<file path="config.mk">
export PLATFORM = asap7
export DESIGN_NAME = fetch_unit_flat
export DESIGN_NICKNAME = d
export VERILOG_FILES = /design/src/rtl/fetch_unit_if.sv /design/src/rtl/fetch_unit.sv /design/src/flat_wrapper.sv
export SDC_FILE = /design/constraint.sdc
export NUM_CORES = 1
export LEC_CHECK = 0
export ABC_AREA = 1
export BUFFER_PORTS_ARGS = -buffer_cell BUFx2_ASAP7_75t_R
export CORE_MARGIN = 1
export CORE_UTILIZATION = 45
export CORNER = WC
export DETAILED_ROUTE_END_ITERATION = 10
export PLACE_DENSITY = 0.62
export SYNTH_ARGS = -nofsm -noshare
export SYNTH_HDL_FRONTEND = slang
export SYNTH_SLANG_ARGS = --single-unit
</file>
<file path="constraint.sdc">
# times in ps, capacitances in fF
create_clock -name clk -period 1060 [get_ports clk]
set_input_delay 212 -clock clk [delete_from_list [all_inputs] [get_ports clk]]
set_output_delay 212 -clock clk [all_outputs]
set_load 5 [all_outputs]
</file>
<file path="src/rtl/fetch_unit_if.sv">
// Handshake bundle between the fetch stage, instruction memory, the control
// decoder's redirect and the decode stage.
interface fetch_unit_if #(
    parameter int unsigned ADDR_W  = 16,
    parameter int unsigned INSTR_W = 32
);
    logic               imem_req_valid;
    logic               imem_req_ready;
    logic [ADDR_W-1:0]  imem_req_addr;
    logic               imem_rsp_valid;
    logic [INSTR_W-1:0] imem_rsp_data;
    logic               redirect_in;
    logic [ADDR_W-1:0]  redirect_target;
    logic               dec_valid;
    logic               dec_ready;
    logic [INSTR_W-1:0] dec_instr_out;
    logic [ADDR_W-1:0]  dec_pc_out;
    logic [1:0]         dec_type_out;
    logic [3:0]         dec_op_out;

    modport master (
        output imem_req_valid, imem_req_addr,
        input  imem_req_ready, imem_rsp_valid, imem_rsp_data,
        input  redirect_in, redirect_target,
        output dec_valid, dec_instr_out, dec_pc_out, dec_type_out, dec_op_out,
        input  dec_ready
    );

    modport slave (
        input  imem_req_valid, imem_req_addr,
        output imem_req_ready, imem_rsp_valid, imem_rsp_data,
        output redirect_in, redirect_target,
        input  dec_valid, dec_instr_out, dec_pc_out, dec_type_out, dec_op_out,
        output dec_ready
    );
endinterface

</file>
<file path="src/rtl/fetch_unit.sv">
// Instruction fetch stage: in-order imem requests, 2-entry instruction buffer
// towards decode, and flush/restart on a control redirect.
module fetch_unit #(
    parameter int unsigned       ADDR_W   = 16,
    parameter int unsigned       INSTR_W  = 32,
    parameter logic [ADDR_W-1:0] RESET_PC = '0
) (
    input logic          clk,
    input logic          rst_n,
    fetch_unit_if.master bus
);
    typedef struct packed {
        logic [INSTR_W-1:0] instr;
        logic [ADDR_W-1:0]  pc;
    } entry_t;

    logic [ADDR_W-1:0] fetch_pc_q, fetch_pc_d;
    entry_t            fifo_q [2];
    logic              fifo_rd_q, fifo_rd_d, fifo_wr_q, fifo_wr_d;
    logic [1:0]        count_q, count_d;
    logic [1:0]        live_q, live_d;
    logic [1:0]        stale_q, stale_d;
    logic [ADDR_W-1:0] ifq_q [2];
    logic              ifq_rd_q, ifq_rd_d, ifq_wr_q, ifq_wr_d;

    logic   can_issue, accept, rsp_known, rsp_stale, rsp_live, pop;
    entry_t head;

    assign can_issue = (({1'b0, live_q} + {1'b0, count_q}) < 3'd2) &&
                       (({1'b0, live_q} + {1'b0, stale_q}) < 3'd3);

    assign bus.imem_req_valid = rst_n && !bus.redirect_in && can_issue;
    assign bus.imem_req_addr  = fetch_pc_q;
    assign accept             = bus.imem_req_valid && bus.imem_req_ready;

    // A response with nothing outstanding is a protocol error and is ignored.
    assign rsp_known = bus.imem_rsp_valid && ((stale_q != 2'd0) || (live_q != 2'd0));
    assign rsp_stale = bus.imem_rsp_valid && (stale_q != 2'd0);
    assign rsp_live  = bus.imem_rsp_valid && (stale_q == 2'd0) && (live_q != 2'd0) &&
                       !bus.redirect_in;

    assign bus.dec_valid = (count_q != 2'd0);
    assign pop           = bus.dec_valid && bus.dec_ready && !bus.redirect_in;

    always_comb begin
        fetch_pc_d = fetch_pc_q;
        fifo_rd_d  = fifo_rd_q;
        fifo_wr_d  = fifo_wr_q;
        count_d    = count_q;
        live_d     = live_q;
        stale_d    = stale_q;
        ifq_rd_d   = ifq_rd_q;
        ifq_wr_d   = ifq_wr_q;
        if (bus.redirect_in) begin
            fetch_pc_d = bus.redirect_target;
            fifo_rd_d  = 1'b0;
            fifo_wr_d  = 1'b0;
            count_d    = 2'd0;
            live_d     = 2'd0;
            ifq_rd_d   = 1'b0;
            ifq_wr_d   = 1'b0;
            // Any response landing now retires one outstanding request, stale or live.
            stale_d    = stale_q + live_q - {1'b0, rsp_known};
        end else begin
            if (accept) begin
                fetch_pc_d = fetch_pc_q + ADDR_W'(1);
                ifq_wr_d   = ~ifq_wr_q;
            end
            if (rsp_live) begin
                fifo_wr_d = ~fifo_wr_q;
                ifq_rd_d  = ~ifq_rd_q;
            end
            if (pop) begin
                fifo_rd_d = ~fifo_rd_q;
            end
            if (rsp_stale) begin
                stale_d = stale_q - 2'd1;
            end
            count_d = count_q + {1'b0, rsp_live} - {1'b0, pop};
            live_d  = live_q + {1'b0, accept} - {1'b0, rsp_live};
        end
    end

    always_ff @(posedge clk or negedge rst_n) begin
        if (!rst_n) begin
            fetch_pc_q <= RESET_PC;
            fifo_rd_q  <= 1'b0;
            fifo_wr_q  <= 1'b0;
            count_q    <= 2'd0;
            live_q     <= 2'd0;
            stale_q    <= 2'd0;
            ifq_rd_q   <= 1'b0;
            ifq_wr_q   <= 1'b0;
            fifo_q[0]  <= '0;
            fifo_q[1]  <= '0;
            ifq_q[0]   <= '0;
            ifq_q[1]   <= '0;
        end else begin
            fetch_pc_q <= fetch_pc_d;
            fifo_rd_q  <= fifo_rd_d;
            fifo_wr_q  <= fifo_wr_d;
            count_q    <= count_d;
            live_q     <= live_d;
            stale_q    <= stale_d;
            ifq_rd_q   <= ifq_rd_d;
            ifq_wr_q   <= ifq_wr_d;
            if (accept) begin
                ifq_q[ifq_wr_q] <= fetch_pc_q;
            end
            if (rsp_live) begin
                fifo_q[fifo_wr_q] <= '{instr: bus.imem_rsp_data, pc: ifq_q[ifq_rd_q]};
            end
        end
    end

    assign head              = fifo_q[fifo_rd_q];
    assign bus.dec_instr_out = bus.dec_valid ? head.instr : '0;
    assign bus.dec_pc_out    = bus.dec_valid ? head.pc : '0;
    assign bus.dec_type_out  = bus.dec_instr_out[INSTR_W-1 -: 2];
    assign bus.dec_op_out    = bus.dec_instr_out[INSTR_W-3 -: 4];
endmodule

</file>
<file path="src/flat_wrapper.sv">
// flat-port wrapper written by rule: the top's interface ports become plain ports
module fetch_unit_flat 
#(
    parameter int unsigned       ADDR_W   = 16,
    parameter int unsigned       INSTR_W  = 32,
    parameter logic [ADDR_W-1:0] RESET_PC = '0
)
  (clk, rst_n, bus_imem_req_valid, bus_imem_req_addr, bus_imem_req_ready, bus_imem_rsp_valid, bus_imem_rsp_data, bus_redirect_in, bus_redirect_target, bus_dec_valid, bus_dec_instr_out, bus_dec_pc_out, bus_dec_type_out, bus_dec_op_out, bus_dec_ready);
  fetch_unit_if #(.ADDR_W(ADDR_W), .INSTR_W(INSTR_W)) bus_i ();
  input logic clk;
  input logic rst_n;
  output wire logic [$bits(bus_i.imem_req_valid)-1:0] bus_imem_req_valid;
  output wire logic [$bits(bus_i.imem_req_addr)-1:0] bus_imem_req_addr;
  input wire logic [$bits(bus_i.imem_req_ready)-1:0] bus_imem_req_ready;
  input wire logic [$bits(bus_i.imem_rsp_valid)-1:0] bus_imem_rsp_valid;
  input wire logic [$bits(bus_i.imem_rsp_data)-1:0] bus_imem_rsp_data;
  input wire logic [$bits(bus_i.redirect_in)-1:0] bus_redirect_in;
  input wire logic [$bits(bus_i.redirect_target)-1:0] bus_redirect_target;
  output wire logic [$bits(bus_i.dec_valid)-1:0] bus_dec_valid;
  output wire logic [$bits(bus_i.dec_instr_out)-1:0] bus_dec_instr_out;
  output wire logic [$bits(bus_i.dec_pc_out)-1:0] bus_dec_pc_out;
  output wire logic [$bits(bus_i.dec_type_out)-1:0] bus_dec_type_out;
  output wire logic [$bits(bus_i.dec_op_out)-1:0] bus_dec_op_out;
  input wire logic [$bits(bus_i.dec_ready)-1:0] bus_dec_ready;
  assign bus_imem_req_valid = bus_i.imem_req_valid;
  assign bus_imem_req_addr = bus_i.imem_req_addr;
  assign bus_i.imem_req_ready = bus_imem_req_ready;
  assign bus_i.imem_rsp_valid = bus_imem_rsp_valid;
  assign bus_i.imem_rsp_data = bus_imem_rsp_data;
  assign bus_i.redirect_in = bus_redirect_in;
  assign bus_i.redirect_target = bus_redirect_target;
  assign bus_dec_valid = bus_i.dec_valid;
  assign bus_dec_instr_out = bus_i.dec_instr_out;
  assign bus_dec_pc_out = bus_i.dec_pc_out;
  assign bus_dec_type_out = bus_i.dec_type_out;
  assign bus_dec_op_out = bus_i.dec_op_out;
  assign bus_i.dec_ready = bus_dec_ready;
  fetch_unit #(.ADDR_W(ADDR_W), .INSTR_W(INSTR_W), .RESET_PC(RESET_PC)) u_core (.clk(clk), .rst_n(rst_n), .bus(bus_i));
endmodule
</file>
## Word-level counts from Yosys, hierarchy flattened

Cells that the tools add are included.

| operators by class | value |
|---|---|
| bitwise logic cells | 8 |
| reductions and logical operators | 23 |
| mux-type cells | 28 |
| $add $sub $neg | 10 |
| magnitude comparators | 8 |

Operators with widths:

| operator | number |
|---|---|
| $mux 48 | 4 |
| $mux 16 | 7 |
| $bwmux 96 | 1 |
| $demux 48 s1 | 1 |
| $bwmux 32 | 1 |
| $mux 32 | 1 |
| $add 16x1->16 const B | 1 |
| $demux 16 s1 | 1 |
| $reduce_bool 2->1 | 7 |
| $logic_and 1x1->1 | 13 |
| $ge 2x2->1 const B | 4 |
| $mux 1 | 8 |
| $mux 2 | 4 |
| $not 1->2 | 4 |
| $add 2x2->3 | 2 |
| $lt 3x2->1 const B | 2 |
| $sub 2x1->2 | 3 |
| $add 2x1->2 | 2 |
| $lt 2x1->1 const B | 2 |
| $not 1->1 | 4 |
| $add 2x2->2 | 1 |
| $logic_not 2->1 | 1 |
| $sub 2x1->2 const B | 1 |
| $logic_not 1->1 | 1 |
| $logic_or 1x1->1 | 1 |

| storage, ports and cells | value |
|---|---|
| bits in registers | 154 |
| output and inout bits | 72 |

## Longest topological paths before layout

Gate-level depths: netlist of the first run.

| depth | value |
|---|---|
| depth after elaboration | 8 |
| gate-level depth with buffers | 10 |
| mapped depth without buffers | 8 |

## Least setup slack after synthesis of the first run

No wires, ideal clock.

| timing | value |
|---|---|
| path kind | reg2out |
| start | register u_core.count_q[0] |
| end | output port bus_dec_type_out[1] |
| stages on the path, launching flop included | 7 |
| setup slack | 514.3 ps |
| arrival time | 333.8 ps |
| path through | DFFASRHQNx1 -> BUFx6f -> NAND2x1 -> BUFx2 -> OA211x2 -> BUFx2 -> BUFx2 |

| on the way | value |
|---|---|
| word-level cells in the longest chain between the ends | 2 |

RTL lines:

| what | RTL line | text |
|---|---|---|
| from (decl) | fetch_unit.sv:20 | `logic [1:0] count_q, count_d;` |
| from (signal assigned) | fetch_unit.sv:102 | `count_q <= count_d;` |
| $reduce_bool 2->1 | fetch_unit.sv:42 | `assign bus.dec_valid = (count_q != 2'd0);` |
| $mux 32 | fetch_unit.sv:117 | `assign bus.dec_instr_out = bus.dec_valid ? head.instr : '0;` |
| to (decl) | flat_wrapper.sv:22 | `output wire logic [$bits(bus_i.dec_type_out)-1:0] bus_dec_type_out;` |

No other way between the ends.

## Worst setup path in the final report of the first run

| timing | value |
|---|---|
| start | register u_core.fifo_rd_q |
| end | output port bus_dec_pc_out[15] |

| on the way | value |
|---|---|
| word-level cells in the longest chain between the ends | 5 |

RTL lines:

| what | RTL line | text |
|---|---|---|
| from (decl) | fetch_unit.sv:19 | `logic fifo_rd_q, fifo_rd_d, fifo_wr_q, fifo_wr_d;` |
| from (signal assigned) | fetch_unit.sv:100 | `fifo_rd_q <= fifo_rd_d;` |
| $not 1->2 (implied by the code) | fetch_unit.sv:116 | `assign head = fifo_q[fifo_rd_q];` |
| $mux 48 (implied by the code) (3 in a row) | fetch_unit.sv:116 |  |
| $mux 16 | fetch_unit.sv:118 | `assign bus.dec_pc_out = bus.dec_valid ? head.pc : '0;` |
| to (decl) | flat_wrapper.sv:21 | `output wire logic [$bits(bus_i.dec_pc_out)-1:0] bus_dec_pc_out;` |

No other way between the ends. The select of a mux whose other input is x is not followed.

==> results of run 1 <==
-- power by group through the flow --
stage	Combinational [W]	Sequential (W)	Clock, W
final	0.000161	0.000196	0.000116
after global placement	0.000161	0.000199	0
after CTS	0.000163	0.000197	0.000117
after global routing	0.000172	0.000199	0.000122
after floorplan	0.000146	0.000193	0
after detailed placement	0.000162	0.000199	0
-- cell usage in the layout (no fill, tap or decap), drive strengths merged --
cell type / instances
AND3: 4
OAI21: 88
AO22: 31
NAND3: 6
OR3: 3
AOI22: 3
AOI21: 52
AO21: 88
XOR2: 10
TIEHI: 154
AND4: 1
BUF: 159
DFFASRHQN: 154
NOR3: 1
INV: 112
AO31: 1
NAND2: 68
OR2: 3
XNOR2: 2
AND2: 17
OA211: 1
NOR2: 99
OA21: 66
-- how the worst max path moves through the flow --
stage / start / endpoint / depth (start not counted) / slack, ps
final: u_core.fifo_rd_q / bus_dec_pc_out[15] / 4 / 209
after global routing: u_core.fifo_rd_q / bus_dec_pc_out[15] / 4 / 174
after global placement: bus_redirect_in / u_core.fifo_q[21] / 7 / 306
after floorplan: u_core.count_q[0] / bus_dec_type_out[1] / 6 / 514
after detailed placement: bus_redirect_in / u_core.fifo_q[21] / 7 / 294
after CTS: u_core.fifo_rd_q / bus_dec_pc_out[15] / 4 / 198
-- through the flow --
stage	worst slack [ps]	std cells	hold WS, ps	cell area [um^2]	power, W
floorplan	514	1031	88.2	133	0.000340
global placement	306	1214	95.5	140	0.000360
finish	209	1245	90.0	145	0.000473
CTS	198	1245	90.7	145	0.000476
global route	174	1245	93.3	145	0.000493
detailed placement	294	1214	95.8	140	0.000361
-- per-layer routing --
layer  GRT usage (%)  wire length (um)
M2              21.3              1020
M4              2.46               174
M5              2.30                71
M7                 0                 0
M6                 0                 0
M3              16.1              1110
-- final cells by class --
class | count | area share (%)
clock inverters | 9 | 0.542
clock buffers | 22 | 2.75
tie cells | 154 | 4.64
repair buffers | 137 | 7.08
inverters | 103 | 3.28
flip-flops and latches | 154 | 40.2
well taps | 122 | 2.45
multi-input cells | 544 | 39.1
-- worst max-delay path, cell delays in order, from the launching register on --
cell and delay, ps:
DFFASRHQNx1 160, INVx3 117, BUFx2 121, OA21x2 63, BUFx2 42
-- flip-flops by register name (all words and copies together) (netlist names), 2 cells and up --
| signal | count |
|---|---|
| u_core.live_q | 2 |
| u_core.bus.imem_req_addr | 16 |
| u_core.count_q | 2 |
| u_core.stale_q | 2 |
| u_core.fifo_q | 96 |
| u_core.ifq_q | 32 |
-- kinds of logic after synthesis --
kind of cell    count (synthesis)
compound gates                330
xor+xnor                       12
buf+inv                       179
flops                         154
other cells                     1
simple gates                  202
==> impl_metrics.ini, run 1 <==
[timing]
grt_setup_unrepaired = no
setup-violations-final = 0
worst_pin_slew_ps = 259
finalCritPeriodShare_pct = 80.3
setup-tns-final_ps = 0
min_period_ps = 851
slew_viol_final = 0
hold_viol_final = 0
fmax_mhz = 1170
finClkSkew_ps = 8.79
relSlewSlack_pct = 19.1

[global_route]
grt-ovfl-total = 0
grt_pass1_vias = 7662
grt_pass1_wl_mm = 3.85
track_usage_pct = 8.52
grt_max_degree = 86

[floorplan]
die_area_um2 = 353
initial_core_util_pct = 46.0
num_io_pins = 126
rows = 61
dieHeight_um = 18.8
die_x_um = 18.8
core-area_um2 = 276

[drt]
drtPass1Iterations = 3
ant_nets = 0
post-route-drc-count = 0
wl_mm = 2.37
viasPerCell = 6.62
routedWlPerCell_um = 1.91
num_vias = 8247
drtIter0Drc = 173

[job]
drv_cap = 0

[critical_path]
worstPathArrival_ps = 639
r2r_end = u_core.fifo_q[21]
crit_fanout = 29
cp-start-kind = flop
reg2reg_slack_ps = 445
worstSetupPathType = reg2out
end_kind = primary output
worstPathRequired_ps = 848
r2r.worst_path.cells = 6
r2r-start = u_core.live_q[0]

[synthesis]
yosys.area_share.simple_pct = 15.1
ys_top_cells_by_count = DFFASRHQNx1 (154), NOR2x1 (96), INVx1 (94), AO21x1 (88), OAI21x1 (88)
syn-mean-instance-area_um2 = 0.144
ys_ff_latch = 154
yosysTopAreaCell = DFFASRHQNx1
ys_dominant_reg_cell = DFFASRHQNx1
synth-adder-area-share_pct = 0
synth_comb_area_leader = compound AO/OA/AOI/OAI gates
yosysMostFrequentCell = DFFASRHQNx1
synthCells = 878
async_flop_share_pct = 100
synth_top_area_share_pct = 46.1
ys_top_cells_by_area = DFFASRHQNx1 (46%), OAI21x1 (8.1%), NOR2x1 (6.6%), AO21x1 (6.1%), OA21x2 (5.3%)
synth_compound_area_share_pct = 28.1
synth-xor-area-share_pct = 1.52
ys_seq_area_share_pct = 46.1
synth_cell_type_count = 33
syn_area_um2 = 127
yosysWarnings = 1

[layout]
area_delta_synth_final_pct = 14.6
insertedDiodeCount = 0
nNetsFinal = 1165
multi_input_area_um2 = 56.7
drive_gt1_share_pct = 25.8
seqCellArea_um2 = 58.4
fin_util_pct = 52.7
nFillCells = 1549

[placed_design]
gp_congestion = 0.517
dpl.hpwl_mm = 1.60
numPortBuffers = 125

[clocking]
numCtsBuffers = 17
cts_max_level = 4
path_clk_slew_ps = 24
clockBufferDepth = 2
cts_tree = done
cts_hold_buf = 0
cts_setup_buffers = 0
numClockSinks = 154
cts_repair_resize_count = 0
cts-root-buf = BUFx4
clk_latency_ps = 125

[power_and_ir_drop]
switchingPower_w = 0.000169
clkPwrFrac_pct = 24.4
ir_drop_mv = 1.11
combPwrFrac_pct = 34.1
switching_share_pct = 35.7
pwr-share-seq_pct = 41.5
power.density_mw_per_mm2 = 3260
intPower_w = 0.000303
p_leak_nw = 1500

[min_path]
whs_path_depth = 1
min_from = u_core.bus.imem_req_addr[7]
worstHoldPathType = reg2reg
hold_end = u_core.ifq_q[23]

[status]
run_status = finished clean
(Power assumes the default switching activity.)
==> run 2, diff against run 1 <==
- ABC_AREA: 1 -> 0
- clock period: 1060 -> 820 ps (I/O delays scaled with it)
==> run 2 against run 1 <==
Against the previous run:
- global-route usage is 0.56 points lower
- setup slack worse by 100 ps
- via count is 4.1% lower
- power is 38% higher
- sequential power is 55% higher
- core utilization is 0.87 points lower
- final cell count is 3.1% lower
- highest routed layer unchanged
- clock power is 34% higher
==> impl_metrics.ini, run 2 <==
[critical_path]
r2r-start = u_core.live_q[0]
r2r.worst_path.cells = 6
crit_path_start = u_core.count_q[0]
worstPathArrival_ps = 549
endpoint = bus_dec_pc_out[13]
reg2reg_slack_ps = 242
end_kind = primary output
r2r_end = u_core.fifo_q[35]
worstSetupPathType = reg2out
cp-start-kind = flop
crit_fanout = 51
worstPathRequired_ps = 656

[global_route]
grt_pass1_wl_mm = 3.58
track_usage_pct = 7.96
grt-ovfl-total = 0
grt_pass1_vias = 7120
grt_max_degree = 86

[placed_design]
numPortBuffers = 125
dpl.hpwl_mm = 1.47
gp_congestion = 0.518

[layout]
final_cell_mix = DFFASRHQNx1 (154), TIEHIx1 (154), BUFx2 (131)
insertedDiodeCount = 0
regMostFlops = u_core.fifo_q
fin_util_pct = 51.8
nFillCells = 1485
nNetsFinal = 1128
drive_gt1_share_pct = 28.3
largest_reg_flops = 96
area_delta_synth_final_pct = 13.5

[synthesis]
synth_cell_type_count = 34
ys_dominant_reg_cell = DFFASRHQNx1
async_flop_share_pct = 100
synthCells = 882
synth_top_area_share_pct = 48.2
ys_seq_area_share_pct = 48.2
yosysTopAreaCell = DFFASRHQNx1
yosysMostFrequentCell = DFFASRHQNx1
ys_top_cells_by_area = DFFASRHQNx1 (48%), AO21x1 (8.8%), NAND2x1 (7.5%), NOR2x1 (7.2%), BUFx2 (5.4%)
syn_area_um2 = 121
ys_top_cells_by_count = DFFASRHQNx1 (154), AO21x1 (122), NAND2x1 (104), NOR2x1 (100), INVx1 (94)
ys_ff_latch = 154
syn-mean-instance-area_um2 = 0.137
yosysWarnings = 1

[clocking]
cts_repair_resize_count = 0
cts_max_level = 4
cts_tree = done
cts_setup_buffers = 0
cts-root-buf = BUFx4
numCtsBuffers = 17
path_clk_slew_ps = 24
numClockSinks = 154
cts_hold_buf = 0
clk_latency_ps = 125
clockBufferDepth = 2

[timing]
finClkSkew_ps = 8.76
setup-violations-final = 0
min_period_ps = 713
grt_setup_unrepaired = no
relSlewSlack_pct = 21.9
fmax_mhz = 1400
worst_pin_slew_ps = 250
slew_viol_final = 0
finalCritPeriodShare_pct = 87.0
setup-tns-final_ps = 0
hold_viol_final = 0

[job]
drv_cap = 0

[floorplan]
die_area_um2 = 338
rows = 60
num_io_pins = 126
core-area_um2 = 265
dieHeight_um = 18.4
initial_core_util_pct = 45.6
die_x_um = 18.4

[drt]
ant_nets = 0
drtPass1Iterations = 7
routedWlPerCell_um = 1.84
viasPerCell = 6.55
post-route-drc-count = 0
wl_mm = 2.22
drtIter0Drc = 138
num_vias = 7907

[power_and_ir_drop]
p_leak_nw = 1330
ir_drop_mv = 1.92
power.density_mw_per_mm2 = 4750

[status]
run_status = finished clean

[min_path]
worstHoldPathType = in2async
run 2: cell count changes after synthesis, sizes merged, moves of 9 or more:
cell,delta
XOR2,-10
BUF,+42
NAND2,+36
AO21,+34
OA21,-9
OA211,+50
AOI21,-47
OAI21,-85
AO22,-29
run 2: worst min path at each step:
stage,from,endpoint,slack [ps],cells past startpoint
3_5_place_dp,u_core.ifq_q[6],u_core.ifq_q[6],106,2
5_1_grt,rst_n,u_core.fifo_q[20],28,1
3_3_place_gp,u_core.ifq_q[6],u_core.ifq_q[6],105,2
2_1_floorplan,u_core.ifq_wr_q,u_core.ifq_wr_q,100,2
6_report,rst_n,u_core.fifo_q[20],35,1
4_1_cts,rst_n,u_core.fifo_q[20],32,1
run 2: kinds of logic (layout without fill, tap and decap cells):
logic type      after synthesis  count (layout)  synth area share (%)
compound gates              254             254                  21.1
xor+xnor                      6               6                 0.795
buf+inv                     213             265                  11.2
flops                       154             154                  48.2
other cells                   1             154                0.0361
simple gates                254             254                  18.7
run 2: power breakdown:
group	switching, W	internal (W)	total [W]
logic	0.0000867	0.000105	0.000193
clock network	0.0000710	0.0000847	0.000156
registers	0.0000475	0.000256	0.000304
run 2: through the flow:
step                      setup WS [ps]  hold slack, ps  instance area [um^2]  power, W  std cells
after floorplan                     281            99.6                   128  0.000475       1035
after global placement              225             105                   132  0.000498       1175
after detailed placement            220             106                   132  0.000500       1175
after CTS                          98.6            31.9                   137  0.000656       1207
after global routing               76.5            28.2                   137  0.000678       1207
final                               107            34.6                   137  0.000652       1207
run 2: cell type report:
type	count	area (um^2)	share of cell area, %
Tap cell	120	3.50	2.55
Clock inverter	11	1.06	0.775
Multi-Input combinational cell	514	49.1	35.7
Inverter	95	4.17	3.04
Clock buffer	21	3.99	2.91
Timing Repair Buffer	138	10.4	7.58
Sequential cell	154	58.4	42.5
Tie cell	154	6.74	4.91
run 2: per-layer routing:
layer	vias to the layer above	wire length [um]	global-route usage (%)
M4	72	191	2.30
M7	-	0	0
M5	0	70	2.40
M6	0	0	0
M1	3055	-	-
M2	4362	972	21.0
M3	418	986	13.9
run 2: critical path: stages, from the launching register on:
cell and delay, ps:
DFFASRHQNx1 129, NAND2x1 36, BUFx2 132, OA211x2 77, BUFx2 45
